$ cat src/rtl/meter_channel_scheduler.sv
// Round-robin scheduler serialising per-channel meter arrays onto one tagged output stream.
// Optional periodic re-emission of stored arrays is enabled by defining METER_SCHED_REFRESH_EN.
module meter_channel_scheduler #(
  parameter int channel_count   = 2,
  parameter int indicator_width = 32,
  parameter int refresh_period  = 1000000,
  localparam int CW = (channel_count > 1) ? $clog2(channel_count) : 1
) (
  input  logic                                     clk,
  input  logic                                     reset,
  input  logic [channel_count-1:0]                 i_valid,
  output logic [channel_count-1:0]                 i_ready,
  input  logic [channel_count*indicator_width-1:0] i_array,
  output logic                                     o_valid,
  input  logic                                     o_ready,
  output logic [CW-1:0]                            o_channel,
  output logic [indicator_width-1:0]               o_array
);

  typedef enum logic [0:0] {IDLE = 1'b0, SEND = 1'b1} state_t;

  state_t                     state_r;
  state_t                     state_s;
  logic [channel_count-1:0]   pending_r;
  logic [channel_count-1:0]   capture_s;
  logic [channel_count-1:0]   grant_clr_s;
  logic [channel_count-1:0]   refresh_set_s;
  logic [channel_count-1:0]   rot_s;
  logic [indicator_width-1:0] buf_r [channel_count];
  logic [CW-1:0]              rr_r;
  logic [CW-1:0]              offset_s;
  logic [CW-1:0]              grant_idx_s;
  logic [CW:0]                sum_s;
  logic                       grant_found_s;
  logic                       grant_s;
  logic                       done_s;

  assign i_ready     = ~pending_r;
  assign capture_s   = i_valid & ~pending_r;
  assign grant_clr_s = grant_s ? ({{(channel_count-1){1'b0}}, 1'b1} << grant_idx_s)
                               : {channel_count{1'b0}};

  // Rotate pending so offset 0 is the rr channel, then pick the lowest set offset
  always_comb begin
    rot_s         = channel_count'({pending_r, pending_r} >> rr_r);
    grant_found_s = 1'b0;
    offset_s      = {CW{1'b0}};
    for (int i = channel_count - 1; i >= 0; i--) begin
      offset_s      = rot_s[i] ? CW'(i) : offset_s;
      grant_found_s = grant_found_s | rot_s[i];
    end
    sum_s       = {1'b0, rr_r} + {1'b0, offset_s};
    grant_idx_s = (sum_s >= (CW+1)'(channel_count)) ? CW'(sum_s - (CW+1)'(channel_count))
                                                    : sum_s[CW-1:0];
  end

  // FSM state register
  always_ff @(posedge clk or posedge reset) begin
    if (reset) begin
      state_r <= IDLE;
    end else begin
      state_r <= state_s;
    end
  end

  // FSM next-state and grant/complete strobes
  always_comb begin
    state_s = state_r;
    grant_s = 1'b0;
    done_s  = 1'b0;
    case (state_r)
      IDLE: begin
        if (grant_found_s) begin
          grant_s = 1'b1;
          state_s = SEND;
        end else begin
          state_s = IDLE;
        end
      end
      SEND: begin
        if (o_valid && o_ready) begin
          done_s  = 1'b1;
          state_s = IDLE;
        end else begin
          state_s = SEND;
        end
      end
      default: state_s = IDLE;
    endcase
  end

  // Buffers, pending flags, round-robin pointer and registered output stage
  always_ff @(posedge clk or posedge reset) begin
    if (reset) begin
      pending_r <= {channel_count{1'b0}};
      rr_r      <= {CW{1'b0}};
      o_valid   <= 1'b0;
      o_channel <= {CW{1'b0}};
      o_array   <= {indicator_width{1'b0}};
      for (int c = 0; c < channel_count; c++) begin
        buf_r[c] <= {indicator_width{1'b0}};
      end
    end else begin
      // a refresh wrap coinciding with a grant keeps the channel pending
      pending_r <= (pending_r & ~grant_clr_s) | capture_s | refresh_set_s;
      for (int c = 0; c < channel_count; c++) begin
        if (capture_s[c]) begin
          buf_r[c] <= i_array[c*indicator_width +: indicator_width];
        end
      end
      if (grant_s) begin
        o_valid   <= 1'b1;
        o_channel <= grant_idx_s;
        o_array   <= buf_r[grant_idx_s];
      end else if (done_s) begin
        o_valid <= 1'b0;
        rr_r    <= (o_channel == CW'(channel_count - 1)) ? {CW{1'b0}} : o_channel + {{(CW-1){1'b0}}, 1'b1};
      end
    end
  end

`ifdef METER_SCHED_REFRESH_EN
  localparam int RW = (refresh_period > 1) ? $clog2(refresh_period) : 1;

  logic [RW-1:0]            refresh_cnt_r;
  logic [channel_count-1:0] stored_r;
  logic                     wrap_s;

  assign wrap_s        = (refresh_cnt_r == RW'(refresh_period - 1));
  assign refresh_set_s = wrap_s ? stored_r : {channel_count{1'b0}};

  // Free-running refresh counter and per-channel "has data" flags
  always_ff @(posedge clk or posedge reset) begin
    if (reset) begin
      refresh_cnt_r <= {RW{1'b0}};
      stored_r      <= {channel_count{1'b0}};
    end else begin
      refresh_cnt_r <= wrap_s ? {RW{1'b0}} : refresh_cnt_r + {{(RW-1){1'b0}}, 1'b1};
      stored_r      <= stored_r | capture_s;
    end
  end
`else
  assign refresh_set_s = {channel_count{1'b0}};
`endif

endmodule

$ cat config.mk
export PLATFORM = ihp-sg13g2
export DESIGN_NAME = meter_channel_scheduler
export DESIGN_NICKNAME = d
export VERILOG_FILES = /design/src/rtl/meter_channel_scheduler.sv
export SDC_FILE = /design/constraint.sdc
export NUM_CORES = 1
export LEC_CHECK = 0
export ABC_AREA = 1
export BUFFER_PORTS_ARGS = -buffer_cell sg13g2_buf_2
export CAP_MARGIN = 5
export CORE_MARGIN = 25
export CORE_UTILIZATION = 25
export DETAILED_ROUTE_END_ITERATION = 12
export SLEW_MARGIN = 40
export SYNTH_ARGS = -nofsm -noshare
export SYNTH_HDL_FRONTEND = slang
export SYNTH_SLANG_ARGS = --single-unit
$ cat constraint.sdc
create_clock -name clk -period 6.2 [get_ports clk]
set_clock_uncertainty 0.1 [all_clocks]
set_input_delay 0.31 -clock clk [delete_from_list [all_inputs] [get_ports clk]]
set_output_delay 0.31 -clock clk [all_outputs]
set_load 0.05 [all_outputs]
$ cat ihp-sg13g2_excerpts/config.mk
# From ihp-sg13g2/config.mk (excerpt)
# A value set with ?= is a default, which the design's own settings replace.
export DONT_USE_CELLS += \
sg13g2_lgcp_1 \
sg13g2_sighold \
sg13g2_slgcp_1 \
sg13g2_dfrbp_2
export IO_PLACER_V ?= Metal2
export IO_PLACER_H ?= Metal3
export CORE_MARGIN ?= 17.5
export PLACE_DENSITY ?= 0.65
export MIN_ROUTING_LAYER    ?= Metal2
export MAX_ROUTING_LAYER    ?= Metal5
$ cat ihp-sg13g2_excerpts/tech.lef
# From ihp-sg13g2/lef/sg13g2_tech.lef (excerpt)
LAYER Metal1
  TYPE ROUTING ;
  DIRECTION HORIZONTAL ;
  PITCH 0.42 ;
  WIDTH 0.16 ;
END Metal1
LAYER Metal2
  TYPE ROUTING ;
  DIRECTION VERTICAL ;
  PITCH 0.48 ;
  WIDTH 0.20 ;
END Metal2
LAYER Metal3
  TYPE ROUTING ;
  DIRECTION HORIZONTAL ;
  PITCH 0.42 ;
  WIDTH 0.20 ;
END Metal3
LAYER Metal4
  TYPE ROUTING ;
  DIRECTION VERTICAL ;
  PITCH 0.48 ;
  WIDTH 0.20 ;
END Metal4
LAYER Metal5
  TYPE ROUTING ;
  DIRECTION HORIZONTAL ;
  PITCH 0.42 ;
  WIDTH 0.20 ;
END Metal5
# From ihp-sg13g2/lef/sg13g2_stdcell.lef (excerpt)
SITE CoreSite
  CLASS CORE ;
  SIZE 0.48 BY 3.78 ;
END CoreSite
$ cat ihp-sg13g2_excerpts/setRC.tcl
# From ihp-sg13g2/setRC.tcl (excerpt)
# kohm/um and pF/um, for estimates until the routed wires are extracted.
set_layer_rc -layer Metal2 -resistance 2.53519E-03 -capacitance 1.69121E-04
set_layer_rc -layer Metal3 -resistance 1.54329E-03 -capacitance 1.82832E-04
set_layer_rc -layer Metal4 -resistance 6.31424E-04 -capacitance 1.66454E-04
set_layer_rc -layer Metal5 -resistance 6.84051E-04 -capacitance 8.57431E-05
set_wire_rc -signal -resistance 2.07259E-03 -capacitance 1.73072E-04
set_wire_rc -clock -resistance 2.48603E-03 -capacitance 1.44812E-04
$ cat ihp-sg13g2_excerpts/cells.lib
/* Excerpt of the cell library that the flow read, with its values unchanged. Cells: for some kinds
   of gate, the type with the most instances after synthesis of the first run. Some cells of the
   worst setup path after synthesis of the first run are included. Some of that path's arcs have
   their delay table, with only the index points near the path's slews and loads. Where several
   tables fit an arc's edges, the slowest sets its delay; tables that set no delay on this path are
   left out. Further tables are examples, with their first few index points only. Other cells,
   attributes and tables are omitted. */
/* ihp-sg13g2/lib/sg13g2_stdcell_typ_1p20V_25C.lib */
library (sg13g2_stdcell_typ_1p20V_25C) {
  delay_model : table_lookup;
  capacitive_load_unit (1,pf);
  leakage_power_unit : "1pW";
  time_unit : "1ns";
  voltage_unit : "1V";
  nom_temperature : 25;
  nom_voltage : 1.2;
  operating_conditions (sg13g2_stdcell_typ_1p20V_25C) {
    process : 1;
    temperature : 25;
    voltage : 1.2;
  }
  lu_table_template (TIMING_DELAY_7x7ds1) {
    variable_1 : input_net_transition;
    variable_2 : total_output_net_capacitance;
  }
  power_lut_template (passive_POWER_7x1ds1) {
    variable_1 : input_transition_time;
  }
  cell (sg13g2_a21oi_1) {
    area : 9.072;
    cell_leakage_power : 114.477;
    pin (Y) {
      direction : "output";
      function : "!((A1*A2)+B1)";
      timing () {
        related_pin : "B1";
        timing_sense : negative_unate;
        timing_type : combinational;
        when : "(A1 * !A2)";
        cell_fall (TIMING_DELAY_7x7ds1) {
          index_1 ("0.0186, 0.0966");
          index_2 ("0.001, 0.0234");
          values ( \
            "0.0222611, 0.0743531", \
            "0.0440485, 0.120523" \
          );
        }
      }
    }
    pin (A1) {
      direction : "input";
      capacitance : 0.00301392;
    }
    pin (A2) {
      direction : "input";
      capacitance : 0.00304949;
    }
    pin (B1) {
      direction : "input";
      capacitance : 0.00287829;
    }
  }
  cell (sg13g2_buf_2) {
    area : 9.072;
    pin (X) {
      direction : "output";
      function : "A";
      timing () {
        related_pin : "A";
        timing_sense : positive_unate;
        timing_type : combinational;
        cell_fall (TIMING_DELAY_7x7ds1) {
          index_1 ("0.0186, 0.0966");
          index_2 ("0.001, 0.0468");
          values ( \
            "0.0610477, 0.122568", \
            "0.0973287, 0.160149" \
          );
        }
      }
    }
    pin (A) {
      direction : "input";
      capacitance : 0.00261926;
    }
  }
  cell (sg13g2_dfrbpq_1) {
    area : 48.9888;
    cell_leakage_power : 510.516;
    pin (Q) {
      direction : "output";
      function : "IQ";
      timing () {
        related_pin : "CLK";
        timing_sense : non_unate;
        timing_type : rising_edge;
        cell_fall (TIMING_DELAY_7x7ds1) {
          index_1 ("0.0186, 0.0966, 0.174");
          index_2 ("0.001, 0.0234");
          values ( \
            "0.154285, 0.209118", \
            "0.191894, 0.246853", \
            "0.217177, 0.272107" \
          );
        }
      }
    }
    pin (CLK) {
      direction : "input";
      capacitance : 0.00276968;
      internal_power () {
        rise_power (passive_POWER_7x1ds1) {
          index_1 ("0.0186, 0.0966");
          values ( \
            "0.0110468, 0.0106605" \
          );
        }
      }
    }
    pin (D) {
      direction : "input";
      capacitance : 0.00141962;
    }
    pin (RESET_B) {
      direction : "input";
      capacitance : 0.00508666;
    }
    ff (IQ,IQN) {
      clear : "RESET_B'";
      clocked_on : "CLK";
      next_state : "D";
    }
  }
  cell (sg13g2_inv_1) {
    area : 5.4432;
    cell_leakage_power : 63.0032;
    pin (Y) {
      direction : "output";
      function : "!(A)";
      timing () {
        related_pin : "A";
        timing_sense : negative_unate;
        timing_type : combinational;
        cell_rise (TIMING_DELAY_7x7ds1) {
          index_1 ("0.0186, 0.0966");
          index_2 ("0.0234, 0.039, 0.0648");
          values ( \
            "0.0848969, 0.128137, 0.199515", \
            "0.127379, 0.172342, 0.243951" \
          );
        }
      }
    }
    pin (A) {
      direction : "input";
      capacitance : 0.00286745;
    }
  }
  cell (sg13g2_nand2_1) {
    area : 7.2576;
    cell_leakage_power : 81.2456;
    pin (Y) {
      direction : "output";
      function : "!(A*B)";
      timing () {
        related_pin : "A";
        timing_sense : negative_unate;
        timing_type : combinational;
        cell_fall (TIMING_DELAY_7x7ds1) {
          index_1 ("0.174, 0.3294, 0.6408");
          index_2 ("0.001, 0.0234");
          values ( \
            "0.0657727, 0.201198", \
            "0.083334, 0.257155", \
            "0.108238, 0.339725" \
          );
        }
      }
    }
    pin (A) {
      direction : "input";
      capacitance : 0.00288593;
    }
    pin (B) {
      direction : "input";
      capacitance : 0.00297812;
    }
  }
  cell (sg13g2_nor2_1) {
    area : 7.2576;
    cell_leakage_power : 82.9235;
    pin (Y) {
      direction : "output";
      function : "!(A+B)";
      timing () {
        related_pin : "B";
        timing_sense : negative_unate;
        timing_type : combinational;
        cell_rise (TIMING_DELAY_7x7ds1) {
          index_1 ("0.0186, 0.0966");
          index_2 ("0.001, 0.0234");
          values ( \
            "0.0354437, 0.167884", \
            "0.0583183, 0.203188" \
          );
        }
      }
    }
    pin (A) {
      direction : "input";
      capacitance : 0.00304068;
    }
    pin (B) {
      direction : "input";
      capacitance : 0.00291906;
    }
  }
}
=== The excerpt's cells in the synthesized netlist of the first run ===
{| class="wikitable"
|+ Instances and area
! cell !! number !! area of all instances (um2)
|-
| dfrbpq_1 || 102 || 4996.9
|-
| nand2_1 || 77 || 558.8
|-
| inv_1 || 69 || 375.6
|-
| a21oi_1 || 66 || 598.8
|-
| nor2_1 || 64 || 464.5
|-
| buf_2 || 14 || 127.0
|-
| types not in the excerpt (11) || 117 || 1210.2
|-
| total || 509 || 8331.7
|}

=== Slew, load and delay along the worst setup path after synthesis of the first run ===
Ideal clock, no wire load.

* Path kind: flip-flop to flip-flop
* Clock arrival at the launching flip-flop: 0.0000 ns

{| class="wikitable"
|+ Arc by arc
! cell !! pins !! edge in and out !! input transition (ns) !! load capacitance (pF) !! cell delay (ns)
|-
| dfrbpq_1 || CLK -> Q || rise -> fall || 0.0000 || 0.0168 || 0.1838
|-
| inv_1 || A -> Y || fall -> rise || 0.0596 || 0.0560 || 0.1985
|-
| nand2_1 || A -> Y || rise -> fall || 0.2330 || 0.0026 || 0.0830
|-
| buf_2 || A -> X || fall -> fall || 0.0627 || 0.0268 || 0.1167
|-
| buf_2 || A -> X || fall -> fall || 0.0540 || 0.0288 || 0.1152
|-
| nor2_1 || B -> Y || fall -> rise || 0.0566 || 0.0030 || 0.0586
|-
| a21oi_1 || B1 -> Y || rise -> fall || 0.0505 || 0.0014 || 0.0324
|}

* Arrival time: 0.7882 ns
* Data required time: 5.9766 ns
* Setup slack: 5.1884 ns

==> results.sh, run 1 <==
export IMPL_tns_ps=0
export IMPL_vias=3531
export IMPL_grt_usage_pct=4.696
export IMPL_cp_start_kind="input pin"
export IMPL_ys_seq_elements=102
export IMPL_synth_cell_type_count=17
export IMPL_drv_fanout=1
export IMPL_status="finished, violations left"
export IMPL_core_area_um2=32320
export IMPL_maxSlewViolCount=0
export IMPL_wirelength_um=18540
export IMPL_insertion_delay_ps=300
export IMPL_std_cell_rows=47
export IMPL_die_x_um=232.6
export IMPL_clockBufferDepth=2
export IMPL_synth_area_leaders="dfrbpq_1 (60%), a21oi_1 (7.2%), nand3_1 (7.1%)"
export IMPL_seq_area_frac_synth_pct=59.97
export IMPL_synthFlopType="dfrbpq_1"
export IMPL_crit_required_ps=6240
export IMPL_layout_drive_gt1_share_pct=22.90
export IMPL_ys_top_cells_by_count="dfrbpq_1 (102), nand2_1 (77), inv_1 (69), a21oi_1 (66), nand3_1 (65)"
export IMPL_clock_sinks=102
export IMPL_place_hpwl_um=14810
export IMPL_synthesis_area_um2=8332
export IMPL_worstPathMaxFanout=8
export IMPL_grt_first_pass_wirelength_um=28180
export IMPL_worst_slew_pin_slew_ps=263.2
export IMPL_post_route_min_period_ps=1477
export IMPL_grt_use_metal3_pct=7.509
export IMPL_slew_headroom_pct=89.50
export IMPL_syn_area_per_cell_um2=16.37
export IMPL_die_area_um2=54080
export IMPL_grt_ovfl_total=0
export IMPL_initial_utilization_pct=25.78
export IMPL_io_pins=105
export IMPL_diodes=0
export IMPL_crit_arrival_ps=1510
export IMPL_hold_viol=0
export IMPL_grt_max_degree=17
export IMPL_antenna_found_initial=0
export IMPL_timing_fmax_ghz=0.6773
export IMPL_cts_resized=0
export IMPL_taps=0
export IMPL_powerDensity_nw_per_um2=142.4
export IMPL_setup_viol=0
export IMPL_syn_instance_count=509
export IMPL_violations="max-fanout violations"
export IMPL_yosys_area_top_type="dfrbpq_1"
export IMPL_metal4_usage_pct=0
export IMPL_cts_tree="done"
export IMPL_clkSlewWorstSetupHoldPaths_ps=30
export IMPL_cp_end_kind="asynchronous set/reset pin"
export IMPL_p_leak_nw=1433
export IMPL_drtPass1Iterations=4
export IMPL_syn_num_nets=578
export IMPL_place_congestion=0.5229
export IMPL_top_usage_layer="Metal2"
export IMPL_drc=0
export IMPL_htreeDepth=4
export IMPL_irDropWorstVdd_v=0.002183
export IMPL_fillers=2171
export IMPL_nets=729
export IMPL_cts_hold_buf=0
export IMPL_die_h_um=232.6
export IMPL_cts_buffers=17
export IMPL_critical_path_class="input pin to asynchronous set/reset pin"
export IMPL_hp_class="input pin to flip-flop"
export IMPL_wl_per_cell_um=27.76
export IMPL_grt_pass1_vias=3865
export IMPL_rsz0062_at_grt="false"
export IMPL_cts_setup_buffers=0
export IMPL_use_metal2_pct=11.70
export IMPL_drt_initial_drc_count=107
export IMPL_final_period_utilization_pct=23.81
export IMPL_vias_per_cell=5.286
export IMPL_yosysMostFrequentCell="dfrbpq_1"
export IMPL_yosys_warnings=1
export IMPL_drv_cap=0
export IMPL_worst_hold_slack_ps=90.54
export IMPL_syn_to_final_growth_pct=21.67
export IMPL_clock_root_buffer="buf_8"
export IMPL_synth_top_area_share_pct=59.97
export IMPL_ant_nets=0
export IMPL_numPortBuffers=104
-- cells in the final DEF (no fill, tap or decap) --
| cell type | Yosys | final |
|---|---|---|
| a21o_1 | 1 | 1 |
| nand2_2 | 27 | 27 |
| nor2_1 | 64 | 64 |
| nand3_1 | 65 | 65 |
| inv_2 | 2 | 2 |
| nor2_2 | 2 | 2 |
| o21ai_1 | 3 | 3 |
| buf_16 | 0 | 16 |
| a22oi_1 | 1 | 1 |
| inv_1 | 69 | 79 |
| buf_2 | 14 | 104 |
| buf_1 | 6 | 57 |
| dfrbpq_1 | 102 | 102 |
| nand2_1 | 77 | 77 |
| buf_8 | 6 | 1 |
| a21oi_1 | 66 | 66 |
| inv_4 | 1 | 1 |
-- layout make-up --
cell class | count | area [µm²] | share of cell area (%)
sequential | 102 | 4997 | 49.29
timing repair buffer | 161 | 1357 | 13.39
multi-input combinational | 306 | 2578 | 25.43
inverter | 72 | 401.0 | 3.956
clock inverter | 10 | 54.43 | 0.5370
clock buffer | 17 | 749.3 | 7.392
-- power breakdown --
| group | internal, mW | switching, mW | total (mW) |
|---|---|---|---|
| registers | 0.827 | 0 | 0.827 |
| clock network | 0.391 | 0.199 | 0.591 |
| logic | 0.0122 | 0.0134 | 0.0257 |
| total | 1.23 | 0.212 | 1.44 |
-- sequential cells by signal, summed over array words and instances, names as in the netlist --
register   cells
rr_r           1
pending_r      2
o_valid        1
o_channel      1
state_r        1
buf_r         64
o_array       32
-- path summary, 6_finish.rpt --
path / start / endpoint / slack (ps) / depth (start not counted)
max: reset / o_array[13]$_DFFE_PP0P_ / 4720 / 7
min: i_array[58] / buf_r[26]$_DFFE_PP0P_ / 90 / 3
max reg2reg: pending_r[1]$_DFF_PP0_ / buf_r[27]$_DFFE_PP0P_ / 4800 / 7
min reg2reg: buf_r[52]$_DFFE_PP0P_ / buf_r[52]$_DFFE_PP0P_ / 190 / 2
max in group clk: pending_r[1]$_DFF_PP0_ / buf_r[27]$_DFFE_PP0P_ / 4800 / 7
min in group asynchronous: reset / buf_r[2]$_DFFE_PP0P_ / 210 / 2
-- critical path, cell delays in order --
cell and delay (ps):
buf_2 60, inv_1 100, buf_1 190, buf_1 190, buf_1 230, buf_1 220, buf_1 200
-- kinds of logic (layout without fill, tap and decap cells) --
kind of cell | after synthesis | after routing | synth area share (%)
compound gates | 71 | 71 | 7.796
buf+inv | 101 | 260 | 9.081
flops | 102 | 102 | 59.97
simple gates | 235 | 235 | 23.15
-- stage by stage --
stage / std cells / utilization (%) / power, mW / setup WS, ps / instance area [µm²]
3_3_place_gp: 641 / 28.88 / 0.8604 / 4420 / 9333
2_1_floorplan: 509 / - / 0.8432 / 3827 / 8332
5_1_grt: 668 / 31.36 / 1.482 / 4605 / 10140
3_5_place_dp: 641 / 28.88 / 0.8605 / 4374 / 9333
4_1_cts: 668 / 31.36 / 1.457 / 4700 / 10140
6_report: 668 / 31.36 / 1.444 / 4724 / 10140
-- layer usage --
metal   vias to the layer above  routed length [µm]
Metal3                       26                8199
Metal5                        -                   0
Metal1                     1987                   -
Metal2                     1518               10200
Metal4                        0                 147
Power figures use the tool's default switching activity.
==> run 2, diff against run 1 <==
==> constraint.sdc (replaced) <==
create_clock -name clk -period 1.35 [get_ports clk]
set_clock_uncertainty 0.1 [all_clocks]
set_input_delay 0.0675 -clock clk [delete_from_list [all_inputs] [get_ports clk]]
set_output_delay 0.0675 -clock clk [all_outputs]
set_load 0.05 [all_outputs]
==> run 2 against run 1 <==
The flow still finishes with violations (max-fanout violations). Clock power grew to 4.6 times the previous value. Clock-buffer cell count is the same. Via count grew 13%. Final cell count grew 12%. Non-clock buffer count grew 80. First-iteration DRC count grew 24%. Flip-flop and latch count is the same. Largest cell class unchanged. Highest routed layer unchanged.
==> results.sh, run 2 (same netlist as run 1, synthesis figures left out) <==
export IMPL_antenna_found_initial=0
export IMPL_fillers=2064
export IMPL_clkSlewWorstSetupHoldPaths_ps=30
export IMPL_tns_ps=0
export IMPL_critical_path_class="flip-flop to flip-flop"
export IMPL_drtPass1Iterations=4
export IMPL_clock_root_buffer="buf_8"
export IMPL_grt_max_degree=17
export IMPL_finalWorstSetupSlack_ps=94.95
export IMPL_diodes=0
export IMPL_grt_pass1_vias=4258
export IMPL_powerDensity_nw_per_um2=589.9
export IMPL_wl_per_cell_um=26.66
export IMPL_cts_tree="done"
export IMPL_metal4_length_um=254
export IMPL_layout_drive_gt1_share_pct=23.26
export IMPL_cts_setup_buffers=0
export IMPL_hp_class="input pin to flip-flop"
export IMPL_route_metal3_wl_um=8604
export IMPL_post_route_min_period_ps=1255
export IMPL_top_regs="buf_r (64), o_array (32), pending_r (2)"
export IMPL_crit_required_ps=1430
export IMPL_dp_slack_ps=110.8
export IMPL_drv_cap=0
export IMPL_layout_common_cells="buf_2 (114), dfrbpq_1 (102), inv_1 (78), nand2_1 (76), dlygate4sd3_1 (69)"
export IMPL_ant_nets=0
export IMPL_die_area_um2=54080
export IMPL_die_h_um=232.6
export IMPL_cp_slowest_stage_delay_ps=380
export IMPL_vias=4003
export IMPL_io_pins=105
export IMPL_violations="max-fanout violations"
export IMPL_slew_headroom_pct=88.84
export IMPL_grt_first_pass_wirelength_um=30140
export IMPL_htreeDepth=4
export IMPL_grt_usage_pct=5.005
export IMPL_drc=0
export IMPL_final_period_utilization_pct=92.97
export IMPL_fin_util_pct=35.49
export IMPL_rsz0062_at_grt="false"
export IMPL_irDropWorstVdd_v=0.02949
export IMPL_power_mw=6.766
export IMPL_initial_utilization_pct=25.78
export IMPL_insertion_delay_ps=310
export IMPL_worst_slew_pin_slew_ps=279.9
export IMPL_syn_to_final_growth_pct=37.65
export IMPL_core_area_um2=32320
export IMPL_crit_arrival_ps=1340
export IMPL_finalInstanceArea_um2=11470
export IMPL_grt_ovfl_total=0
export IMPL_cpMaxStageDelayCell="dlygate4sd3_1"
export IMPL_status="finished, violations left"
export IMPL_wl_metal2_um=11090
export IMPL_clockBufferDepth=2
export IMPL_top_register="buf_r"
export IMPL_layout_commonest_cell="buf_2"
export IMPL_die_x_um=232.6
export IMPL_drt_initial_drc_count=133
export IMPL_place_congestion=0.5183
export IMPL_wirelength_um=19940
export IMPL_cp_end_kind="flip-flop"
export IMPL_worstPathMaxFanout=5
export IMPL_nets=809
export IMPL_cp_start_kind="flip-flop"
export IMPL_drv_fanout=1
export IMPL_cts_buffers=17
export IMPL_setup_viol=0
export IMPL_worstPathCellList="inv_1 > nand2_2 > buf_1 > nor2_1 > a21oi_1 > dlygate4sd3_1"
export IMPL_p_leak_nw=1385
export IMPL_hold_viol=0
export IMPL_std_cell_rows=47
export IMPL_place_hpwl_um=15110
export IMPL_placed_area_um2=9533
export IMPL_taps=0
export IMPL_clock_sinks=102
export IMPL_vias_per_cell=5.352
export IMPL_largest_reg_flops=64
export IMPL_numPortBuffers=104
export IMPL_maxSlewViolCount=0
export IMPL_timing_fmax_ghz=0.7968
==> run 2: metrics by stage <==
step                std cells  hold slack, ps
finish                    748           117.2
floorplan                 509           79.44
CTS                       748           124.7
global placement          652           143.9
global route              748           155.8
detailed placement        652           147.4
==> run 2: layout make-up <==
cell class,count,area [µm²],area share [%]
multi-input cells,306,2582,22.51
flip-flops and latches,102,4997,43.57
inverters,72,402.8,3.512
repair buffers,241,2684,23.40
clock buffers,17,749.3,6.534
clock inverters,10,54.43,0.4746
==> run 2: routing by layer <==
| metal | GRT usage (%) | vias up | part of all wire [%] |
|---|---|---|---|
| Metal1 | - | 2160 | - |
| Metal2 | 12.88 | 1797 | 56 |
| Metal3 | 7.686 | 46 | 43 |
| Metal4 | 0 | 0 | 1.3 |
| Metal5 | 0 | - | 0 |
==> run 2: timing repair <==
item / 4_1_cts / 5_1_grt
resized for setup: 0 / 2
endpoints found under the setup margin: 0 / 2
endpoints found under the hold margin: 73 / 0
hold buffers: 69 / 0
==> run 2: worst max-delay path, delay by kind of cell, from the launching register on <==
kind / cells / cell delay, ps
simple gates: 2 / 180
buf+inv: 3 / 600
compound gates: 1 / 40
flops: 1 / 220
==> run 2: where the power goes <==
part | internal [mW] | total (mW) | switching, mW
Sequential | 3.80 | 3.80 | 0
Combinational | 0.167 | 0.250 | 0.0832
Clock | 1.80 | 2.72 | 0.919
Total | 5.76 | 6.77 | 1.00
==> run 2: worst paths after layout <==
| path | slack (ps) | cells after the start | endpoint | start |
|---|---|---|---|---|
| min in group asynchronous | 350 | 3 | o_valid$_DFFE_PP0P_ | reset |
| setup / recovery | 90 | 6 | buf_r[1]$_DFFE_PP0P_ | pending_r[1]$_DFF_PP0_ |
| hold / removal | 120 | 4 | pending_r[0]$_DFF_PP0_ | i_valid[0] |
| hold reg to reg | 190 | 2 | buf_r[29]$_DFFE_PP0P_ | buf_r[29]$_DFFE_PP0P_ |
| setup reg to reg | 90 | 6 | buf_r[1]$_DFFE_PP0P_ | pending_r[1]$_DFF_PP0_ |
| max in group asynchronous | 290 | 5 | buf_r[2]$_DFFE_PP0P_ | reset |
==> run 3, diff against run 2 <==
--- a/config.mk
+++ b/config.mk
@@ -11,6 +11,7 @@
 export CORE_MARGIN = 25
 export CORE_UTILIZATION = 25
 export DETAILED_ROUTE_END_ITERATION = 12
+export SETUP_SLACK_MARGIN = 0.2
 export SLEW_MARGIN = 40
 export SYNTH_ARGS = -nofsm -noshare
 export SYNTH_HDL_FRONTEND = slang
==> run 3 against run 2 <==
Design area up 1.5%. Largest power group unchanged. Die area unchanged. Via count down 0.27%. Critical endpoint is now o_array[18]$_DFFE_PP0P_. Critical path type unchanged. Global-route usage about the same. The flow still finishes with violations (max-fanout violations). Combinational power up 2%. Register-to-register slack better by 210 ps. Non-clock buffer count up 7. Critical path depth up 2.
==> results.sh, run 3 (same netlist as run 1, synthesis figures left out) <==
export IMPL_status="finished, violations left"
export IMPL_violations="max-fanout violations"
export IMPL_worstHoldStart="buf_r[53]$_DFFE_PP0P_"
export IMPL_layout_commonest_cell="buf_2"
export IMPL_initial_utilization_pct=25.78
export IMPL_clkSlewWorstSetupHoldPaths_ps=30
export IMPL_top_register="buf_r"
export IMPL_final_period_utilization_pct=77.43
export IMPL_largest_reg_flops=64
export IMPL_grt_usage_pct=5.032
export IMPL_drt_initial_drc_count=192
export IMPL_clock_sinks=102
export IMPL_tns_ps=0
export IMPL_cts_buffers=17
export IMPL_place_congestion=0.5113
export IMPL_place_hpwl_um=15310
export IMPL_die_h_um=232.6
export IMPL_reg2reg_from="rr_r$_DFFE_PP0P_"
export IMPL_ant_nets=0
export IMPL_drtPass1Iterations=7
export IMPL_rsz0062_at_grt="true"
export IMPL_ff_latch_area_um2=5000
export IMPL_powerDensity_nw_per_um2=581.4
export IMPL_htreeDepth=4
export IMPL_dp_slack_ps=147.6
export IMPL_die_x_um=232.6
export IMPL_grt_ovfl_total=0
export IMPL_die_area_um2=54080
export IMPL_grt_first_pass_wirelength_um=30100
export IMPL_critical_path_class="flip-flop to flip-flop"
export IMPL_std_cell_rows=47
export IMPL_p_leak_nw=1375
export IMPL_crit_arrival_ps=1130
export IMPL_worst_hold_slack_ps=188.6
export IMPL_hold_viol=0
export IMPL_nets=816
export IMPL_worstPathMaxFanout=8
export IMPL_syn_to_final_growth_pct=39.68
export IMPL_diodes=0
export IMPL_finalInstanceArea_um2=11640
export IMPL_hp_class="flip-flop to flip-flop"
export IMPL_fillers=2067
export IMPL_drv_cap=0
export IMPL_fin_cells=755
export IMPL_placed_area_um2=9616
export IMPL_taps=0
export IMPL_io_pins=105
export IMPL_drv_fanout=1
export IMPL_startpoint="rr_r$_DFFE_PP0P_"
export IMPL_numPortBuffers=104
export IMPL_dp_cells=654
export IMPL_clock_root_buffer="buf_8"
export IMPL_drc=0
export IMPL_top_regs="buf_r (64), o_array (32), pending_r (2)"
export IMPL_grt_pass1_vias=4250
export IMPL_grt_max_degree=17
export IMPL_layout_drive_gt1_share_pct=24.77
export IMPL_multiInputGateArea_um2=2586
export IMPL_cts_tree="done"
export IMPL_timing_fmax_ghz=0.9566
export IMPL_wirelength_um=19910
export IMPL_cp_start_kind="flip-flop"
export IMPL_post_route_min_period_ps=1045
export IMPL_maxSlewViolCount=0
export IMPL_wl_per_cell_um=26.37
export IMPL_setup_viol=0
export IMPL_antenna_found_initial=0
export IMPL_vias=3992
export IMPL_vias_per_cell=5.287
export IMPL_core_area_um2=32320
export IMPL_worst_slew_pin_slew_ps=233.3
export IMPL_slew_headroom_pct=90.69
export IMPL_cp_end_kind="flip-flop"
export IMPL_clockBufferDepth=2
export IMPL_layout_common_cells="buf_2 (116), dfrbpq_1 (100), inv_1 (78), nand2_1 (75), dlygate4sd3_1 (68)"
export IMPL_finalWorstSetupSlack_ps=304.7
export IMPL_crit_required_ps=1430
export IMPL_irDropWorstVdd_v=0.01358
export IMPL_insertion_delay_ps=300
[run 3: cell count changes in the layout (fill, tap and decap cells not counted), sizes merged]
cell         change
buf              +8
dlygate4sd3      -1
[run 3: layout make-up]
class                      instances  area share, %
timing repair buffer             248          24.42
clock inverter                    10         0.4677
clock buffer                      17          6.439
multi-input combinational        306          22.22
sequential                       102          42.97
inverter                          72          3.492
[run 3: worst paths after layout]
kind	endpoint	slack [ps]	cells past startpoint
setup / recovery	o_array[18]$_DFFE_PP0P_	300	8
hold / removal	buf_r[53]$_DFFE_PP0P_	190	2
setup reg to reg	o_array[18]$_DFFE_PP0P_	300	8
hold reg to reg	buf_r[53]$_DFFE_PP0P_	190	2
max in group asynchronous	buf_r[8]$_DFFE_PP0P_	380	5
min in group asynchronous	buf_r[2]$_DFFE_PP0P_	290	3
[run 3: timing repair]
| action | in CTS | in global routing |
|---|---|---|
| resized for setup | 3 | 11 |
| setup buffers | 6 | 0 |
| hold buffers | 68 | 0 |
| endpoints found under the hold margin | 73 | 0 |
| endpoints found under the setup margin | 33 | 47 |
| pin swaps | 1 | 1 |
[run 3: power breakdown]
part,internal [mW],switching [mW]
sequential,3.80,0
combinational,0.168,0.0861
clock,1.80,0.917
[run 3: stage by stage]
step | total power [mW] | util (%)
4_1_cts | 6.824 | 35.88
5_1_grt | 6.954 | 36.01
6_report | 6.766 | 36.01
3_5_place_dp | 3.962 | 29.75
3_3_place_gp | 3.960 | 29.75
2_1_floorplan | 3.859 | -
[run 3: layer usage]
layer | track usage (%) | vias up | routed length, µm
Metal1 | - | 2166 | -
Metal2 | 12.86 | 1766 | 10910
Metal3 | 7.792 | 58 | 8703
Metal4 | 0 | 2 | 284
Metal5 | 0 | - | 11
[run 3: critical path, cell delays in order (launching register included)]
cell	delay, ps
dfrbpq_2	190
inv_2	40
nand2_2	60
nand2_2	60
buf_1	120
buf_2	150
nand3_1	100
nand3_1	60
nand2_1	40
